<file path="src/rtl/port_bus_sequencer_if.sv">
// Direction type and pin-group bundle shared by port_bus_sequencer and port_connect.
// The sequencer drives dir/data_out through the 'side' modport and samples data_in.
package pocket;
    typedef enum logic {
        DIR_IN  = 1'b0,
        DIR_OUT = 1'b1
    } dir_e;
endpackage

interface port_if #(
    parameter int hi_index = 7,
    parameter int lo_index = 0
);
    pocket::dir_e               dir;
    logic [hi_index-lo_index:0] data_out;
    logic [hi_index-lo_index:0] data_in;

    modport side (output dir, output data_out, input data_in);
    modport pins (input dir, input data_out, output data_in);
endinterface

</file>
<file path="src/rtl/port_bus_sequencer.sv">
// Sequences single-word reads/writes onto a bidirectional pin group, releasing
// the bus for TURN_CYCLES whenever the drive direction has to flip.
module port_bus_sequencer #(
    parameter int WIDTH         = 8,
    parameter int TURN_CYCLES   = 2,
    parameter int SAMPLE_CYCLES = 3,
    parameter int HOLD_CYCLES   = 1
) (
    input  logic             clk,
    input  logic             reset_n,
    input  logic             req_valid,
    output logic             req_ready,
    input  logic             req_write,
    input  logic [WIDTH-1:0] req_wdata,
    output logic             rsp_valid,
    output logic [WIDTH-1:0] rsp_rdata,
    output logic             busy,
    port_if.side             port
);
    import pocket::*;

    localparam int MaxTH     = (TURN_CYCLES > HOLD_CYCLES) ? TURN_CYCLES : HOLD_CYCLES;
    localparam int MaxCycles = (MaxTH > SAMPLE_CYCLES) ? MaxTH : SAMPLE_CYCLES;
    localparam int CntW      = (MaxCycles > 1) ? $clog2(MaxCycles) : 1;

    localparam logic [CntW-1:0] TurnLoad   = CntW'(TURN_CYCLES - 1);
    localparam logic [CntW-1:0] SampleLoad = CntW'(SAMPLE_CYCLES - 1);
    localparam logic [CntW-1:0] HoldLoad   = CntW'(HOLD_CYCLES - 1);

    if (TURN_CYCLES < 1 || SAMPLE_CYCLES < 1 || HOLD_CYCLES < 1) begin : g_bad_cfg
        $error("port_bus_sequencer: TURN_CYCLES, SAMPLE_CYCLES and HOLD_CYCLES must all be >= 1");
    end

    typedef enum logic [1:0] {
        IDLE,
        TURN,
        DRIVE,
        SETTLE
    } state_e;

    state_e            state_q,    state_d;
    logic [CntW-1:0]   count_q,    count_d;
    dir_e              dir_q,      dir_d;
    logic [WIDTH-1:0]  dataOut_q,  dataOut_d;
    logic [WIDTH-1:0]  wdata_q,    wdata_d;
    logic              isWrite_q,  isWrite_d;
    logic              rspValid_q, rspValid_d;
    logic [WIDTH-1:0]  rspRdata_q, rspRdata_d;

    always_ff @(posedge clk) begin
        if (!reset_n) begin
            state_q    <= IDLE;
            count_q    <= '0;
            dir_q      <= DIR_IN;
            dataOut_q  <= '0;
            wdata_q    <= '0;
            isWrite_q  <= 1'b0;
            rspValid_q <= 1'b0;
            rspRdata_q <= '0;
        end else begin
            state_q    <= state_d;
            count_q    <= count_d;
            dir_q      <= dir_d;
            dataOut_q  <= dataOut_d;
            wdata_q    <= wdata_d;
            isWrite_q  <= isWrite_d;
            rspValid_q <= rspValid_d;
            rspRdata_q <= rspRdata_d;
        end
    end

    always_comb begin
        state_d    = state_q;
        count_d    = count_q;
        dir_d      = dir_q;
        dataOut_d  = dataOut_q;
        wdata_d    = wdata_q;
        isWrite_d  = isWrite_q;
        rspValid_d = 1'b0;
        rspRdata_d = rspRdata_q;

        case (state_q)
            IDLE: begin
                if (req_valid && req_ready) begin
                    isWrite_d = req_write;
                    wdata_d   = req_wdata;
                    // Bus already parked in the needed direction: skip the turnaround.
                    if (req_write == (dir_q == DIR_OUT)) begin
                        if (req_write) begin
                            state_d   = DRIVE;
                            count_d   = HoldLoad;
                            dataOut_d = req_wdata;
                        end else begin
                            state_d = SETTLE;
                            count_d = SampleLoad;
                        end
                    end else begin
                        state_d = TURN;
                        count_d = TurnLoad;
                        dir_d   = DIR_IN;
                    end
                end
            end
            TURN: begin
                if (count_q == '0) begin
                    if (isWrite_q) begin
                        state_d   = DRIVE;
                        count_d   = HoldLoad;
                        dir_d     = DIR_OUT;
                        dataOut_d = wdata_q;
                    end else begin
                        state_d = SETTLE;
                        count_d = SampleLoad;
                    end
                end else begin
                    count_d = count_q - CntW'(1);
                end
            end
            DRIVE: begin
                if (count_q == '0) begin
                    state_d    = IDLE;
                    rspValid_d = 1'b1;
                end else begin
                    count_d = count_q - CntW'(1);
                end
            end
            SETTLE: begin
                if (count_q == '0) begin
                    state_d    = IDLE;
                    rspValid_d = 1'b1;
                    rspRdata_d = port.data_in;
                end else begin
                    count_d = count_q - CntW'(1);
                end
            end
            default: state_d = IDLE;
        endcase
    end

    // Gating with reset_n keeps the requester off until reset has been released.
    assign req_ready     = (state_q == IDLE) && reset_n;
    assign busy          = !req_ready;
    assign rsp_valid     = rspValid_q;
    assign rsp_rdata     = rspRdata_q;
    assign port.dir      = dir_q;
    assign port.data_out = dataOut_q;

endmodule

</file>
<file path="src/flat_wrapper.sv">
// flat-port wrapper written by rule: the top's interface ports become plain ports
module port_bus_sequencer_flat import pocket::*;
#(
    parameter int WIDTH         = 8,
    parameter int TURN_CYCLES   = 2,
    parameter int SAMPLE_CYCLES = 3,
    parameter int HOLD_CYCLES   = 1
)
  (clk, reset_n, req_valid, req_ready, req_write, req_wdata, rsp_valid, rsp_rdata, busy, port_dir, port_data_out, port_data_in);
  port_if #(.hi_index(WIDTH-1), .lo_index(0)) port_i ();
  input  logic clk;
  input  logic reset_n;
  input  logic req_valid;
  output logic req_ready;
  input  logic req_write;
  input  logic [WIDTH-1:0] req_wdata;
  output logic rsp_valid;
  output logic [WIDTH-1:0] rsp_rdata;
  output logic busy;
  output wire logic [$bits(port_i.dir)-1:0] port_dir;
  output wire logic [$bits(port_i.data_out)-1:0] port_data_out;
  input wire logic [$bits(port_i.data_in)-1:0] port_data_in;
  assign port_dir = port_i.dir;
  assign port_data_out = port_i.data_out;
  assign port_i.data_in = port_data_in;
  port_bus_sequencer #(.WIDTH(WIDTH), .TURN_CYCLES(TURN_CYCLES), .SAMPLE_CYCLES(SAMPLE_CYCLES), .HOLD_CYCLES(HOLD_CYCLES)) u_core (.clk(clk), .reset_n(reset_n), .req_valid(req_valid), .req_ready(req_ready), .req_write(req_write), .req_wdata(req_wdata), .rsp_valid(rsp_valid), .rsp_rdata(rsp_rdata), .busy(busy), .port(port_i));
endmodule
</file>
<file path="config.mk">
export PLATFORM = asap7
export DESIGN_NAME = port_bus_sequencer_flat
export DESIGN_NICKNAME = d
export VERILOG_FILES = /design/src/rtl/port_bus_sequencer_if.sv /design/src/rtl/port_bus_sequencer.sv /design/src/flat_wrapper.sv
export SDC_FILE = /design/constraint.sdc
export NUM_CORES = 1
export LEC_CHECK = 0
export BUFFER_PORTS_ARGS = -buffer_cell BUFx2_ASAP7_75t_R
export CORE_MARGIN = 1
export CORE_UTILIZATION = 49
export CORNER = BC
export CTS_CLUSTER_DIAMETER = 30
export DETAILED_ROUTE_END_ITERATION = 10
export PLACE_DENSITY = 0.85
export SYNTH_ARGS = -nofsm -noshare
export SYNTH_HDL_FRONTEND = slang
export SYNTH_SLANG_ARGS = --single-unit
</file>
<file path="constraint.sdc">
# times in ps, capacitances in fF
create_clock -name clk -period 159 [get_ports clk]
set_input_delay 15.9 -clock clk [delete_from_list [all_inputs] [get_ports clk]]
set_output_delay 15.9 -clock clk [all_outputs]
set_load 1 [all_outputs]
</file>
* Word-level counts from Yosys, hierarchy flattened
Index checks and enable logic that the tools add are counted.
W data, S select, Z words.
** Cells by class
- Bitwise gates (word level) :: 0
- Magnitude comparators :: 0
- Reduce and logical (&&, ||, !) cells :: 14
- $add $sub $neg :: 1
- Multiply operators :: 0
- Equality and inequality tests :: 12
- Mux-type cells :: 26
- Div/mod/pow operators :: 0
- Shift operators :: 0
** Operators by type and width (number)
- $mux W8 :: 5
- $mux W2 :: 10
- $pmux W8 S2 :: 1
- $pmux W2 S3 :: 2
- $ne A2 B1 Y1 const B :: 5
- $reduce_and A2 Y1 :: 4
- $mux W1 :: 7
- $ne A2 B2 Y1 const B :: 3
- $reduce_and A6 Y1 :: 1
- $reduce_and A5 Y1 :: 1
- $eq A2 B2 Y1 const B :: 2
- $logic_not A2 Y1 :: 2
- $reduce_and A3 Y1 :: 1
- $eq A2 B1 Y1 const B :: 1
- $logic_and A1 B1 Y1 :: 2
- $pmux W1 S2 :: 1
- $reduce_bool A2 Y1 :: 1
- $reduce_or A2 Y1 :: 1
- $sub A2 B1 Y2 const B :: 1
- $eq A1 B1 Y1 :: 1
- $logic_not A1 Y1 :: 1
** Word-level totals
- ROM bits :: 0
- Register bits after elaboration :: 31
- Memories :: 0
- Bits of input ports :: 20
- Latch bits :: 0
- RAM bits :: 0

* Logic depth before layout (Yosys ltp)
Gate-level depths: netlist of run 1.
- Depth in word-level cells :: 5
- Mapped depth :: 6
- Depth with buffers taken out :: 4

* Worst setup path after synthesis of run 1
OpenSTA, ideal clock, no wires.
- Kind :: register to register
- Start :: register u_core.count_q[0]
- End :: register u_core.rspRdata_q[0], in the netlist u_core.rsp_rdata[0]
- Stages on the path, launching flop included :: 7
- Arrival :: 148.6 ps
- Clock period less this slack :: 163.8 ps
- Data required time :: 143.8 ps
- Buffers on the path :: 2
- Setup slack :: -4.8 ps
- Path through :: DFFHQNx1 > NAND2x1 > OR3x1 > BUFx3 > BUFx3 > NAND2x1 > OA211x2
** On the way
- Word-level cells in the longest chain between the ends :: 2
** Ends and longest elaborated chain
- start, declared :: line port_bus_sequencer.sv:42 : logic [CntW-1:0] count_q, count_d;
- start signal, assigned :: line port_bus_sequencer.sv:62 : count_q <= count_d;
- $logic_not A2 Y1 :: line port_bus_sequencer.sv:128 : if (count_q == '0) begin
- $reduce_and A2 Y1 (no line)
- end signal, assigned :: line port_bus_sequencer.sv:68 : rspRdata_q <= rspRdata_d;
- end, declared :: line port_bus_sequencer.sv:48 : logic [WIDTH-1:0] rspRdata_q, rspRdata_d;
Every way passes these cells.
A chain may end at the register's enable or synchronous reset.

* Worst setup path in the final report of run 1
- Start :: register u_core.state_q[1]
- End :: register u_core.state_q[1]
** On the way
- Word-level cells in the longest chain between the ends :: 5
- Elaborated cells on any way between the ends :: 12
** Ends and longest elaborated chain
- start, declared :: line port_bus_sequencer.sv:41 : state_e state_q, state_d;
- start signal, assigned :: line port_bus_sequencer.sv:61 : state_q <= state_d;
- $logic_not A2 Y1 :: line port_bus_sequencer.sv:82, port_bus_sequencer.sv:141
- $logic_and A1 B1 Y1 :: line port_bus_sequencer.sv:141 : assign req_ready = (state_q == IDLE) && reset_n;
- $logic_and A1 B1 Y1 :: line port_bus_sequencer.sv:84 : if (req_valid && req_ready) begin
- $ne A2 B1 Y1 (no line)
- $reduce_and A3 Y1 (no line)
Parallel ways exist; a longest one is shown, timed or not.

==> flow_summary_export.csv, run 1 <==
group,metric,value,unit
status,outcome,"complete, but fails checks",
status,violations,"negative setup slack",
synth,synthAdderAreaFrac,0,%
critical_path,critical_path_required,189,ps
floorplanning,coreArea,42.7,um2
drt,first_iter_violations,28,
pwr,cellLeakagePower,19.7,nW
floorplanning,start_util,51.0,%
clock_network,cts_tree,"done",
place,place.gp.congestion,0.484,
grt,grt.total_usage,7.35,%
drt,wire_per_inst,1.40,um
pwr,power.clock.fraction,22.3,%
sta,rsz0062_at_grt,"true",
clock_network,cts_buffer_depth,2,
drt,dr_total_vias,1802,
synth,yosysWarnings,1,
sta,setup_slack,-2.50,ps
clock_network,cts_root_buffer,"BUFx2",
grt,grt_pass1_vias,1706,
critical_path,crit_end,"u_core.state_q[1]",
pwr,powerDensity,29900,mW/mm2
critical_path,cp-startpoint,"u_core.state_q[1]",
pwr,power_frac_comb,37.0,%
sta,fin_worst_skew,2.87,ps
cells_and_area,layout-drive-gt1-share,51.0,%
cells_and_area,fillers,220,
synth,synth.most_common_cell,"INVx1",
synth,ys_ff_latch,31,
floorplanning,die_height,8.67,um
drt,ant_nets,0,
synth,synth_top_area_share,41.5,%
synth,ys_seq_area_share,41.5,%
cells_and_area,area_delta_synth_final,35.6,%
clock_network,htree_num_levels,2,
drt,first_pass_iters,4,
grt,gr-total-overflow,0,
critical_path,cp_slowest_cell,"DFFHQNx2",
sta,finalHoldViolCount,0,
sta,finalCritPeriodShare,102,%
grt,grt_pass1_wl,721,um
drt,routed_via_density,5.95,
critical_path,reg2reg_depth,6,
floorplanning,rows,24,
place,port_buffers,39,
synth,syn-cell-area,21.8,um2
drt,wl,423,um
cells_and_area,seq_area,9.07,um2
critical_path,crit_buf_inv,3,
clock_network,clk-insertion-delay-late,36,ps
place,dp_cells,274,
sta,fmax,6190,MHz
cells_and_area,diodes,0,
hold_path,worst_hold_path_type,"input pin to register",
critical_path,r2r_end,"u_core.state_q[1]",
critical_path,cp_num_cells,6,
cells_and_area,final_nets,274,
pwr,p_sw,0.259,mW
floorplanning,die_area,75.1,um2
pwr,ir_drop,5880,uV
synth,synthDistinctLibCells,26,
critical_path,rrSetupSlack,-2,ps
critical_path,critPathKind,"register to register",
synth,synth_area_per_cell,0.122,um2
floorplanning,die_w,8.67,um
critical_path,path_max_fanout,9,
sta,finalMaxSlewViolations,0,
sta,worst_slew_pin_slew,65.5,ps
cells_and_area,multi_input_area,10.2,um2
critical_path,end_kind,"register",
synth,synthTopCellsByCount,"INVx1 (34), DFFHQNx1 (31), AO21x1 (22), OA211x2 (19), AND3x1 (12)",
cells_and_area,instances_no_fill,303,
synth,synth_comb_area_leader,"compound AO/OA/AOI/OAI gates",
critical_path,path_delay_family,"compound AO/OA/AOI/OAI gates",
place,hpwl,315,um
critical_path,critPathMaxStageDelay,45,ps
critical_path,path_common_cell,"BUFx3",
synth,synthArstFlopShare,0,%
critical_path,worstSetupStartpointType,"register",
synth,synth-simple-area-share,17.7,%
sta,slew_headroom,79.5,%
cells_and_area,final_util,69.2,%
pwr,p_seq_share,40.6,%
clock_network,clk_pin_slew,21,ps
grt,grt_max_degree,40,
pwr,p_int,0.624,mW
synth,syn_nets,198,
flow_run,maxCapViolCount,0,
critical_path,reg2reg_from,"u_core.state_q[1]",
clock_network,cts_buffers,5,
synth,synth_compound_area_share,28.0,%
pwr,switching_share,29.3,%
synth,yosysTopAreaCell,"DFFHQNx1",
sta,final-setup-viol-count,2,
drt,drc,0,
sta,finalCriticalPeriod,161,ps
synth,synth_xor_area_share,0.737,%
synth,synthFlopType,"DFFHQNx1",
floorplanning,ioPinCount,40,
synth,syn_inst,178,
critical_path,path_cells,"BUFx3 > BUFx3 > BUFx3 > AO21x1 > OA211x2 > AOI211x1",
clock_network,clock_sinks,31,
synth,netlist_top_cells_area,"DFFHQNx1 (42%), OA211x2 (10%), AO21x1 (8.8%)",
critical_path,crit_arrival,192,ps
## power groups by stage
| stage | combinational (mW) | clock [mW] | sequential, mW |
|---|---|---|---|
| after detailed placement | 0.296 | 0 | 0.375 |
| after floorplan | 0.205 | 0 | 0.376 |
| final | 0.327 | 0.197 | 0.359 |
| after CTS | 0.321 | 0.198 | 0.359 |
| after global routing | 0.340 | 0.208 | 0.360 |
| after global placement | 0.294 | 0 | 0.374 |
## registers in the layout, summed over array words and instances (netlist names)
signal,cells
u_core.state_q,2
u_core.isWrite_q,1
u_core.port.dir,1
u_core.port.data_out,8
u_core.wdata_q,8
u_core.count_q,2
u_core.rsp_rdata,8
u_core.rsp_valid,1
## cells in the final DEF, fill, tap and decap left out
cell type  instances
DFFHQNx2           2
OA211x2           19
XNOR2x2            1
OR4x2              1
AND4x1             8
BUFx6f             4
OA21x2             3
AND2x2             1
BUFx2             63
AO32x1             1
AND3x1            12
AOI21x1            1
NAND2x1           10
NOR2x1             2
DFFHQNx1          29
OR3x1              2
OAI22x1            1
NAND2x2            3
OR5x1              1
INVx1             33
INVx2              2
AND2x4             1
BUFx3             21
AOI211x1           1
AO22x1             1
AO21x1            22
AO21x2             8
AO221x1            1
BUFx12             1
## worst min-delay path by stage
stage            startpoint                 to  slack, ps  depth (start not counted)
2_1_floorplan  req_wdata[0]  u_core.wdata_q[0]         19                          1
6_report       req_wdata[2]  u_core.wdata_q[2]          3                          3
3_3_place_gp   req_wdata[7]  u_core.wdata_q[7]         33                          2
4_1_cts        req_wdata[7]  u_core.wdata_q[7]          3                          3
5_1_grt        req_wdata[2]  u_core.wdata_q[2]          1                          3
3_5_place_dp   req_wdata[7]  u_core.wdata_q[7]         33                          2
## cell families (layout without fill, tap and decap cells)
logic type                count (synthesis)  after routing
and+or+nand+nor                          41             41
AOI/OAI and AO/OA                        58             58
buffers and inverters                    47            124
DFF                                      31             31
xor gates and xnor gates                  1              1
## stage by stage
stage / setup TNS [ps] / area [um2] / setup WS [ps] / power [mW] / hold WS [ps]
after floorplan: 0 / 21.9 / 0.430 / 0.581 / 19.5
after global placement: 0 / 27.0 / 2.83 / 0.668 / 32.6
after detailed placement: 0 / 27.0 / 1.25 / 0.671 / 33.0
after CTS: -2.92 / 29.4 / -1.57 / 0.877 / 3.04
after global routing: -24.8 / 29.5 / -5.74 / 0.908 / 1.48
final: -2.64 / 29.5 / -2.50 / 0.882 / 3.37
## cell type report
class	instances	area share, %
tap	48	4.74
inverter	35	5.28
clock buffer	8	2.52
sequential	31	30.7
timing repair buffer	81	22.0
multi-input combinational	100	34.7
## what timing repair did
item / CTS / global route
endpoints found under the setup margin: 2 / 14
gates resized for setup: 3 / 2
gates cloned: 0 / 0
pin swaps: 1 / 0
setup buffers: 3 / 1
hold endpoints to repair: 18 / 0
hold buffers: 18 / 0
## layer usage
metal / routed length (um) / GRT usage (%)
M2: 151 / 15.9
M3: 198 / 13.6
M4: 45 / 2.38
M5: 28 / 4.24
M6: 0 / 0
M7: 0 / 0
## worst reg2reg max path: cells and delay by family (launching register included)
family	cells	stage delay (ps)
AOI/OAI and AO/OA	3	59
DFF	1	45
buffers and inverters	3	51
Power figures use the tool's default switching activity.
==> inputs of run 2 (changes only) <==
--- a/config.mk
+++ b/config.mk
@@ -6,12 +6,14 @@
 export NUM_CORES = 1
 export LEC_CHECK = 0
 export BUFFER_PORTS_ARGS = -buffer_cell BUFx2_ASAP7_75t_R
+export CELL_PAD_IN_SITES_DETAIL_PLACEMENT = 1
+export CELL_PAD_IN_SITES_GLOBAL_PLACEMENT = 1
 export CORE_MARGIN = 1
-export CORE_UTILIZATION = 49
+export CORE_UTILIZATION = 37
 export CORNER = BC
 export CTS_CLUSTER_DIAMETER = 30
 export DETAILED_ROUTE_END_ITERATION = 10
-export PLACE_DENSITY = 0.85
+export PLACE_DENSITY = 0.84
 export SYNTH_ARGS = -nofsm -noshare
 export SYNTH_HDL_FRONTEND = slang
 export SYNTH_SLANG_ARGS = --single-unit
==> flow_summary_export.csv, run 2 (same netlist as run 1, synthesis figures left out) <==
group,metric,value,unit
sta,finalCriticalPeriod,159,ps
critical_path,cp_slowest_cell,"DFFHQNx2",
place,dpl-instance-area,27.1,um2
critical_path,path_cells,"BUFx6f > NAND2x2 > BUFx3 > OR3x2 > OA21x2 > AOI211x1",
cells_and_area,layout_commonest_cell,"BUFx2",
drt,first_pass_iters,3,
sta,finalMaxSlewViolations,0,
flow_run,maxCapViolCount,0,
cells_and_area,fillers,427,
floorplanning,coreArea,57.6,um2
place,port_buffers,39,
sta,fmax,6290,MHz
floorplanning,die_height,9.67,um
cells_and_area,layout-drive-gt1-share,50.2,%
sta,slew_headroom,88.0,%
drt,routedLengthm2,190,um
clock_network,cts_root_buffer,"BUFx2",
drt,first_iter_violations,48,
status,outcome,"finished, final reports clean",
sta,setup_slack,0.125,ps
sta,whs,3.51,ps
critical_path,cp_num_cells,6,
sta,finalCritPeriodShare,99.9,%
place,dp_cells,280,
pwr,switching_share,30.0,%
cells_and_area,seq_area,9.08,um2
cells_and_area,instances_no_fill,305,
place,place.gp.congestion,0.523,
drt,drc,0,
drt,ant_nets,0,
cells_and_area,area_delta_synth_final,35.6,%
grt,grt.total_usage,7.18,%
cells_and_area,layout_common_cells,"BUFx2 (61), INVx1 (33), DFFHQNx1 (28)",
hold_path,worst_hold_path_type,"input pin to register",
pwr,ir_drop,4710,uV
clock_network,cts_tree,"done",
pwr,p_sw,0.266,mW
pwr,power.clock.fraction,22.4,%
pwr,p_seq_share,40.7,%
clock_network,htree_num_levels,2,
critical_path,worstSetupStartpointType,"register",
clock_network,clock_sinks,31,
critical_path,end_kind,"register",
drt,routed_via_density,5.95,
drt,wl_m4,39,um
pwr,cellLeakagePower,19.6,nW
critical_path,path_delay_family,"flip-flops",
drt,wl,498,um
sta,rsz0062_at_grt,"true",
sta,setup_tns,0,ps
sta,fin_worst_skew,2.33,ps
pwr,p_int,0.621,mW
cells_and_area,final_nets,269,
sta,final-setup-viol-count,0,
floorplanning,start_util,37.8,%
floorplanning,ioPinCount,40,
sta,finalHoldViolCount,0,
grt,grt_pass1_wl,828,um
cells_and_area,diodes,0,
sta,worst_slew_pin_slew,38.5,ps
pwr,power_frac_comb,36.9,%
grt,gr-total-overflow,0,
cells_and_area,stdcell_area,29.5,um2
drt,dr_total_vias,1816,
clock_network,cts_buffers,5,
critical_path,reg2reg_depth,6,
clock_network,clk-insertion-delay-late,36,ps
drt,wire_per_inst,1.63,um
place,hpwl,344,um
clock_network,cts_buffer_depth,2,
floorplanning,die_w,9.67,um
critical_path,crit_arrival,188,ps
hold_path,hold_path_depth,3,
place,post-place-ws,-1.81,ps
grt,grt_max_degree,40,
floorplanning,rows,28,
pwr,total_power,0.887,mW
cells_and_area,multi_input_area,10.2,um2
clock_network,clk_pin_slew,21,ps
critical_path,critical_path_required,188,ps
grt,grt_pass1_vias,1917,
floorplanning,die_area,93.5,um2
cells_and_area,final_util,51.3,%
critical_path,crit_buf_inv,2,
critical_path,critPathKind,"register to register",
critical_path,critPathMaxStageDelay,47,ps
pwr,powerDensity,30000,mW/mm2
drt,dr_wl_m3,238,um
critical_path,path_max_fanout,10,
==> run 2: cell count changes in the layout (fill, tap and decap cells not counted), moves of 2 or more <==
cell	delta
BUFx2	-2
BUFx4f	+2
BUFx3	-9
BUFx6f	+3
==> run 2: worst min-delay path, stage by stage <==
cell	delay (ps)
BUFx2	10
BUFx2	13
AO21x1	14
==> run 2: cell type report <==
class	instances	share of cell area, %
Tap cell	56	5.53
Sequential cell	31	30.8
Clock buffer	7	2.42
Inverter	35	5.33
Multi-Input combinational cell	100	34.7
Timing Repair Buffer	76	21.2
==> run 2: what timing repair did <==
action	in CTS	in global routing
pin swaps	2	14
setup buffers	2	0
hold endpoints to repair	17	0
setup endpoints to repair	3	18
hold buffers	17	0
gates cloned	0	0
resized for setup	6	7
==> run 2: path summary, 6_finish.rpt <==
check / start / slack (ps) / to
hold reg to reg: u_core.wdata_q[0] / 53 / u_core.wdata_q[0]
setup / recovery: u_core.state_q[1] / 0.1 / u_core.state_q[1]
hold / removal: req_wdata[6] / 4 / u_core.wdata_q[6]
setup reg to reg: u_core.state_q[1] / 0.1 / u_core.state_q[1]
==> run 2: per-layer routing <==
layer	GRT usage (%)	vias to the layer above	part of all wire (%)
M6	0	0	0
M3	14.3	88	48
M2	14.2	955	38
M7	0	-	0
M1	-	746	-
M4	2.68	27	7.8
M5	3.97	0	6.0
==> run 2: power groups by stage <==
stage          clock (mW)  sequential (mW)  combinational [mW]
2_1_floorplan           0            0.376               0.205
3_3_place_gp            0            0.376               0.290
3_5_place_dp            0            0.377               0.293
4_1_cts             0.202            0.360               0.317
5_1_grt             0.210            0.362               0.341
6_report            0.199            0.360               0.327
==> inputs of run 3 (changes only) <==
--- a/config.mk
+++ b/config.mk
@@ -9,11 +9,12 @@
 export CELL_PAD_IN_SITES_DETAIL_PLACEMENT = 1
 export CELL_PAD_IN_SITES_GLOBAL_PLACEMENT = 1
 export CORE_MARGIN = 1
-export CORE_UTILIZATION = 37
+export CORE_UTILIZATION = 39
 export CORNER = BC
+export CTS_BUF_LIST = BUFx2_ASAP7_75t_R
 export CTS_CLUSTER_DIAMETER = 30
 export DETAILED_ROUTE_END_ITERATION = 10
-export PLACE_DENSITY = 0.84
+export PLACE_DENSITY = 0.88
 export SYNTH_ARGS = -nofsm -noshare
 export SYNTH_HDL_FRONTEND = slang
 export SYNTH_SLANG_ARGS = --single-unit
==> flow_summary_export.csv, run 3 (same netlist as run 1, synthesis figures left out) <==
group,metric,value,unit
critical_path,path_cells,"BUFx3 > NAND2x2 > OR5x1 > BUFx6f > AND4x1 > AO21x2",
critical_path,end_kind,"register",
clock_network,htree_num_levels,2,
place,hpwl,347,um
clock_network,cts_tree,"done",
cells_and_area,final_util,55.0,%
critical_path,crit_buf_inv,2,
sta,worst_slew_pin_slew,76.4,ps
drt,wl,529,um
cells_and_area,layout_commonest_cell,"BUFx2",
sta,finalHoldViolCount,0,
cells_and_area,layout_common_cells,"BUFx2 (60), INVx1 (34), DFFHQNx1 (28)",
cells_and_area,instances_no_fill,306,
cells_and_area,diodes,0,
pwr,cellLeakagePower,20.0,nW
drt,wire_per_inst,1.73,um
drt,first_iter_violations,44,
place,port_buffers,39,
floorplanning,start_util,40.4,%
sta,finalCriticalPeriod,161,ps
pwr,powerDensity,28600,mW/mm2
drt,wl_m4,35,um
status,outcome,"complete, but fails checks",
grt,grt_pass1_vias,1889,
place,dpl-instance-area,26.8,um2
hold_path,worst_hold_path_type,"input pin to register",
place,place.gp.congestion,0.520,
floorplanning,die_w,9.47,um
critical_path,critical_path_required,190,ps
floorplanning,rows,27,
grt,grt.total_usage,7.52,%
pwr,ir_drop,4450,uV
drt,dr_wl_m3,279,um
critical_path,crit_arrival,192,ps
floorplanning,coreArea,53.9,um2
critical_path,path_delay_family,"simple AND/OR/NAND/NOR gates",
grt,gr-total-overflow,0,
critical_path,path_max_fanout,8,
floorplanning,ioPinCount,40,
sta,rsz0062_at_grt,"true",
place,dp_cells,275,
clock_network,cts_buffers,5,
pwr,total_power,0.848,mW
drt,routed_via_density,6.20,
drt,drc,0,
cells_and_area,layout-drive-gt1-share,51.6,%
critical_path,critPathKind,"register to register",
critical_path,critPathMaxStageDelay,47,ps
cells_and_area,final_nets,272,
status,violations,"negative setup slack",
flow_run,maxCapViolCount,0,
clock_network,cts_buffer_depth,2,
clock_network,clk_pin_slew,21,ps
place,post-place-ws,-2.81,ps
clock_network,clk-insertion-delay-late,37,ps
drt,first_pass_iters,3,
sta,setup_tns,-15.6,ps
clock_network,cts_root_buffer,"BUFx2",
sta,setup_slack,-2.29,ps
floorplanning,die_area,89.7,um2
sta,finalCritPeriodShare,101,%
drt,dr_total_vias,1896,
drt,ant_nets,0,
grt,grt_pass1_wl,851,um
sta,fin_worst_skew,2.95,ps
sta,final-setup-viol-count,9,
grt,grt_max_degree,40,
drt,routedLengthm2,189,um
critical_path,worstSetupStartpointType,"register",
critical_path,cp_slowest_cell,"DFFHQNx2",
sta,fmax,6200,MHz
sta,whs,2.51,ps
cells_and_area,stdcell_area,29.7,um2
floorplanning,die_height,9.47,um
clock_network,clock_sinks,31,
sta,slew_headroom,76.1,%
sta,finalMaxSlewViolations,0,
cells_and_area,area_delta_synth_final,36.2,%
## run 3: layout make-up
cell class,instances,area [um2]
Clock buffer,5,0.365
Clock inverter,2,0.117
Fill cell,421,24.3
Sequential cell,31,9.08
Inverter,35,1.55
Timing Repair Buffer,79,6.55
Tap cell,54,1.57
Multi-Input combinational cell,100,10.4
## run 3: path summary, 6_finish.rpt
kind | from | end | slack, ps | cells past startpoint
setup / recovery | u_core.state_q[1] | u_core.port.data_out[1] | -2 | 6
hold / removal | reset_n | u_core.state_q[1] | 3 | 3
setup reg to reg | u_core.state_q[1] | u_core.port.data_out[1] | -2 | 6
hold reg to reg | u_core.wdata_q[0] | u_core.wdata_q[0] | 54 | 3
## run 3: metal layers
| layer | vias to the layer above | global-route usage (%) | share of wire (%) |
|---|---|---|---|
| M6 | 0 | 0 | 0 |
| M4 | 31 | 2.31 | 6.6 |
| M1 | 752 | - | - |
| M5 | 0 | 2.90 | 4.5 |
| M7 | - | 0 | 0 |
| M2 | 1020 | 15.0 | 36 |
| M3 | 93 | 16.2 | 53 |
## run 3: worst register-to-register path, delay by kind of cell, from the launching register on
family          cells  stage delay (ps)
compound gates      1               13
simple gates        3               58
buf+inv             2               38
flops               1               47
## run 3: power breakdown
part	internal (mW)	switching, mW
registers	0.345	0.0158
clock network	0.0466	0.103
logic	0.184	0.155
total	0.575	0.273
## run 3: repair_timing
action / in CTS / in global routing
endpoints found under the hold margin: 17 / 0
setup endpoints to repair: 5 / 16
cloned: 0 / 1
gates resized for setup: 7 / 7
pin swaps: 1 / 4
hold buffers: 17 / 0
setup buffers: 4 / 3
